### src/rtl/wb_regfile.sv
// Write-back stage and architectural register file.
// Selects the write-back value, commits it, and serves two bypassed async read ports.
module wb_regfile #(
    parameter int DATA_W = 32,
    parameter int ADDR_W = 5,
    parameter int CNT_W  = 32
) (
    input  logic              clk_i,
    input  logic              rst_i,
    input  logic              RegWrite_i,
    input  logic              MemToReg_i,
    input  logic [DATA_W-1:0] ReadData_i,
    input  logic [DATA_W-1:0] ALUResult_i,
    input  logic [ADDR_W-1:0] WriteAddr_i,
    input  logic [ADDR_W-1:0] RSaddr_i,
    input  logic [ADDR_W-1:0] RTaddr_i,
    output logic [DATA_W-1:0] RSdata_o,
    output logic [DATA_W-1:0] RTdata_o,
    output logic [DATA_W-1:0] WBData_o,
    output logic              WBValid_o,
    output logic [CNT_W-1:0]  WBCount_o
);

    localparam int NREG = 1 << ADDR_W;

    logic [DATA_W-1:0] regs [NREG];
    logic [CNT_W-1:0]  wb_count;
    logic              wb_valid;

    always_comb begin
        WBData_o = MemToReg_i ? ReadData_i : ALUResult_i;
    end

    // Gated by RegWrite first so an X MemToReg on a bubble never reaches valid.
    always_comb begin
        wb_valid = 1'b0;
        if (RegWrite_i == 1'b1 && WriteAddr_i != '0) begin
            wb_valid = 1'b1;
        end
    end

    always_ff @(posedge clk_i) begin
        if (!rst_i) begin
            for (int i = 0; i < NREG; i++) begin
                regs[i] <= '0;
            end
            wb_count <= '0;
        end else if (wb_valid) begin
            regs[WriteAddr_i] <= WBData_o;
            wb_count          <= wb_count + 1'b1;
        end
    end

    // Register 0 reads as zero; bypass only while out of reset.
    function automatic logic [DATA_W-1:0] read_port(input logic [ADDR_W-1:0] addr);
        logic [DATA_W-1:0] val;
        val = (addr == '0) ? '0 : regs[addr];
        if (rst_i && wb_valid && addr == WriteAddr_i) begin
            val = WBData_o;
        end
        return val;
    endfunction

    always_comb begin
        RSdata_o = read_port(RSaddr_i);
        RTdata_o = read_port(RTaddr_i);
    end

    assign WBValid_o = wb_valid;
    assign WBCount_o = wb_count;

endmodule

### config.mk
export PLATFORM = ihp-sg13g2
export DESIGN_NAME = wb_regfile
export DESIGN_NICKNAME = d
export VERILOG_FILES = /design/src/rtl/wb_regfile.sv
export SDC_FILE = /design/constraint.sdc
export NUM_CORES = 2
export LEC_CHECK = 0
export BUFFER_PORTS_ARGS = -buffer_cell sg13g2_buf_2
export CAP_MARGIN = 20
export CORE_MARGIN = 24
export CORE_UTILIZATION = 55
export CTS_CLUSTER_DIAMETER = 40
export DETAILED_ROUTE_END_ITERATION = 6
export GPL_TIMING_DRIVEN = 0
export PLACE_DENSITY = 0.77
export REMOVE_ABC_BUFFERS = 1
export SLEW_MARGIN = 20
export SYNTH_ARGS = -nofsm -noshare
export SYNTH_HDL_FRONTEND = slang
export SYNTH_SLANG_ARGS = --single-unit
### constraint.sdc
create_clock -name clk_i -period 1.4 [get_ports clk_i]
set_clock_uncertainty 0.2 [all_clocks]
set_input_delay 0.21 -clock clk_i [delete_from_list [all_inputs] [get_ports clk_i]]
set_output_delay 0.21 -clock clk_i [all_outputs]
set_load 0.1 [all_outputs]
==> impl_results.md <==
* Sequential cell area fraction in the yosys report at a little under half
* Worst Setup Slack, final at -1.100 ns
* MaxCap Viol Count at 0
* Accumulated negative setup slack at -202.71 ns
* Setup repair after global routing missed its margin: yes
* Horizontal extent of the die at a little under 500 um
* Vias post-DR at 67960
* Starting DRT DRC Count at 11540
* Clock insertion delay at the later pin of the skew report at between 0.4 and 0.5 ns
* Number of buffers added on ports at between 200 and 250
* Max frequency at around 400 MHz
* Count of nets left with antenna violations after detail routing at 0
* Uppermost signal routing layer after detailed routing: Metal5
* Clock Root Buffer: buf_16
* Initial core utilization at between 50 and 60%
* Inserted Clock Buffers at 255
* Commonest cells after routing, fill and taps aside: tiehi (1024), nand3_1 (1011), o21ai_1 (980), dfrbpq_1 (857), buf_1 (557)
* Worst supply voltage drop on vdd at ~44000 uV
* Number of global-route vias before repair at around 56000
* Library cells used by synthesis at 39
* TritonCTS clock tree: built
* Worst path required time at ~1 ns
* Pwr Total at between 0.09 and 0.1 W
* DPL Wire Length at ~250 mm
* Core ar. at slightly below 200000 um^2
* Worst setup path category: input pin to output port
* Biggest area contributors in the synthesized netlist: dfrbpq_1 (46%), mux4_1 (16%), nand3_1 (8.5%), o21ai_1 (8.2%), mux2_1 (4.8%)
* Delay contributed by the slowest stage of the critical path at between 0.3 and 0.4 ns
* Final worst path period share at 178.6%
* Worst slew margin at roughly 80%
* Hold path depth at 4
* Worst min-delay path category: input pin to flop
* Total DRC errors in the routed layout at 0
* Highest net fanout along the worst path at 7
* Proportion of power drawn by combinational gates at around a tenth
* Longest Clk Path Bufs at 4
* Crit path arrival time at between 2 and 2.5 ns
* Die Height at just under 500 um
* Final net count at around 7800
* Slowest-stage cell, CP: o21ai_1
* Row Count at approximately 120
* Cell mode on critical path: buf_8
* Share of post-route cells with drive strength above 1 at a little under a quarter
* Critical path capture point type: output port
* Core Util, Final at about 80%
* Total count of max-transition violations in the final report at 0
* Min Tclk post-route at ~2.5 ns
* Number of cells on the worst reg-to-reg path at 8
* Number of iterations in the first detailed-routing pass at 7
* Transition time of the tightest slew-check pin at 0.4937 ns
* Mean routed wirelength per cell at 59.66 um
* Number of antenna violations at the first check in global routing at 0
* Total number of cells along the worst setup path at 11
* Most common cell after layout, fill and taps aside: tiehi
* Number of warning messages in the yosys log at 1
* Metal3 routed wirelength at around 160 mm
* Sw power at between 0.015 and 0.02 W
* Sum of routed wire length over all layers at ~470 mm
* Clock Pin Slew Worst Setup and Hold Paths at approximately 0.02 ns
* Yosys reg bits at about 1000
* Dominant cell type by area after synthesis: dfrbpq_1
* Pins over their fanout limit at 1
* Total I/O pin count at about 210
* CTS H-Tree Depth at 5
* Run status: finished, violations left
* Fraction of power consumed by the clock network at roughly half
* CP delay by family, top: buffers and inverters
* Element type at the critical path start: input pin
* Die footprint at about 240000 um^2
* Wire length of the first global-routing pass at ~540 mm
* Sequential Power Share at between 40% and 50%
* Final number of hold-violating endpoints at 0
* Syn Std Cell Area at around 110000 um^2
* Failing checks: fanout limit, setup timing
* Synthesis-to-layout area growth at 40.59%
* Final Setup Violations at 1063
* Placer Congestion at between 0.5 and 0.6
* PwrDens at between 600 and 700 nW/um^2
* Design internal power at approximately 0.076 W
* Fraction of post-synthesis cell area in the top cell type by area at a little under half
* Well tap count at 0
* Worst path bufs/invs at 6
* Metal4 layer wire length in the routed design at between 100 and 150 mm
* Detailed-routing wirelength on Metal2 at around 180 mm
* Maximum number of pins on one net before global-route repair at 17
* Switching part of the total at a little over 20%
* Avg Inst Size Synth at between 15 and 20 um^2
* Vias per cell at 8.670
* Cells along the critical path: buf_2, nor3_2, a221oi_1, buf_2, buf_8, a21oi_2, buf_8, buf_16, nand3_1, o21ai_1, buf_8
* Post-Synthesis Cells at ~5400
* Combined global-route utilization of all metal layers at about a fifth
* Global route total overflow at 0
* # diodes at 0
* Leakage power at 4469 nW
* Sink count of the clock tree at 1024
## metrics by stage
stage	instances	setup slack [ns]	instance area, um^2	hold WS, ns
after floorplan	5722	-1.976	106800	0.07667
after global placement	5933	-13.73	108700	0.09207
after detailed placement	6921	-3.013	115900	0.09528
after CTS	7598	-0.9013	142500	0.0004323
after global routing	7838	-1.117	152000	-0.007676
final	7838	-1.100	152000	0.08545
## state kept, by name, indices dropped and copies added (netlist names)
signal and flops:
regs 992, WBCount_o 32
## tightest hold or removal path, cell delays in order
cell     delay [ns]
buf_2          0.06
a21oi_2        0.11
buf_1          0.17
o21ai_1        0.11
## synthesized netlist by cell type, drive strengths merged
library cell and instances:
dfrbpq 1024, nand3 1011, o21ai 980, buf 719, mux4 446, mux2 284
nor2 132, and2 127, nand2b 114, nand2 90, a21oi 88, nor3 65
a221oi 64, inv 55, nor2b 47, nor4 37, nand4 27, xor2 26
a22oi 22, or2 21, or3 17, a21o 7, xnor2 4, and3 3
nand3b 3, and4 2, or4 2, tiehi 1
## layout make-up
type,instances,area [um^2]
Clock inverter,103,774.7
Multi-Input combinational cell,3619,49770
Fill cell,5701,42250
Clock buffer,325,13780
Sequential cell,1024,50470
Inverter,55,586.1
Timing Repair Buffer,1688,29200
Tie cell,1024,7432
## per-layer routing
metal / up-vias / track usage [%]
Metal2: 31840 / 45.43
Metal3: 9790 / 27.59
Metal1: 25110 / -
Metal5: - / 0.2911
Metal4: 1226 / 10.39
## power groups by stage
stage | registers, W | clock network [W] | logic (W)
2_1_floorplan | 0.0403 | 0 | 0.00332
3_3_place_gp | 0.0403 | 0 | 0.00744
3_5_place_dp | 0.0403 | 0 | 0.00613
4_1_cts | 0.0400 | 0.0442 | 0.00752
5_1_grt | 0.0401 | 0.0464 | 0.00908
6_report | 0.0401 | 0.0459 | 0.00900
## kinds of logic (layout without fill, tap and decap cells)
logic type             after synthesis  count (layout)  synth area share, %
flip-flops                        1024            1024                46.39
buffers and inverters              774            2171                8.390
XOR/XNOR                            30              30               0.4027
AND/OR/NAND/NOR                   1698            1698                14.16
other                                1            1024             0.006712
AO/OA/AOI/OAI                     1161            1161                10.17
multiplexers                       730             730                20.48
## final timing paths
kind | from | to | slack (ns)
worst max-delay path | WriteAddr_i[2] | RSdata_o[2] | -1.10
worst min-delay path | ReadData_i[2] | regs[8][2] | 0.09
worst max register to register | WBCount_o[7] | WBCount_o[31] | -0.13
worst min register to register | regs[13][21] | regs[13][21] | 0.11
## what timing repair did
item / CTS / global route
setup buffers: 230 / 263
resized for setup: 1654 / 928
hold buffers: 51 / 37
endpoints found under the hold margin: 210 / 171
endpoints found under the setup margin: 1143 / 1045
pin swaps: 134 / 148
No activity file was read; power rests on OpenSTA's default activity.
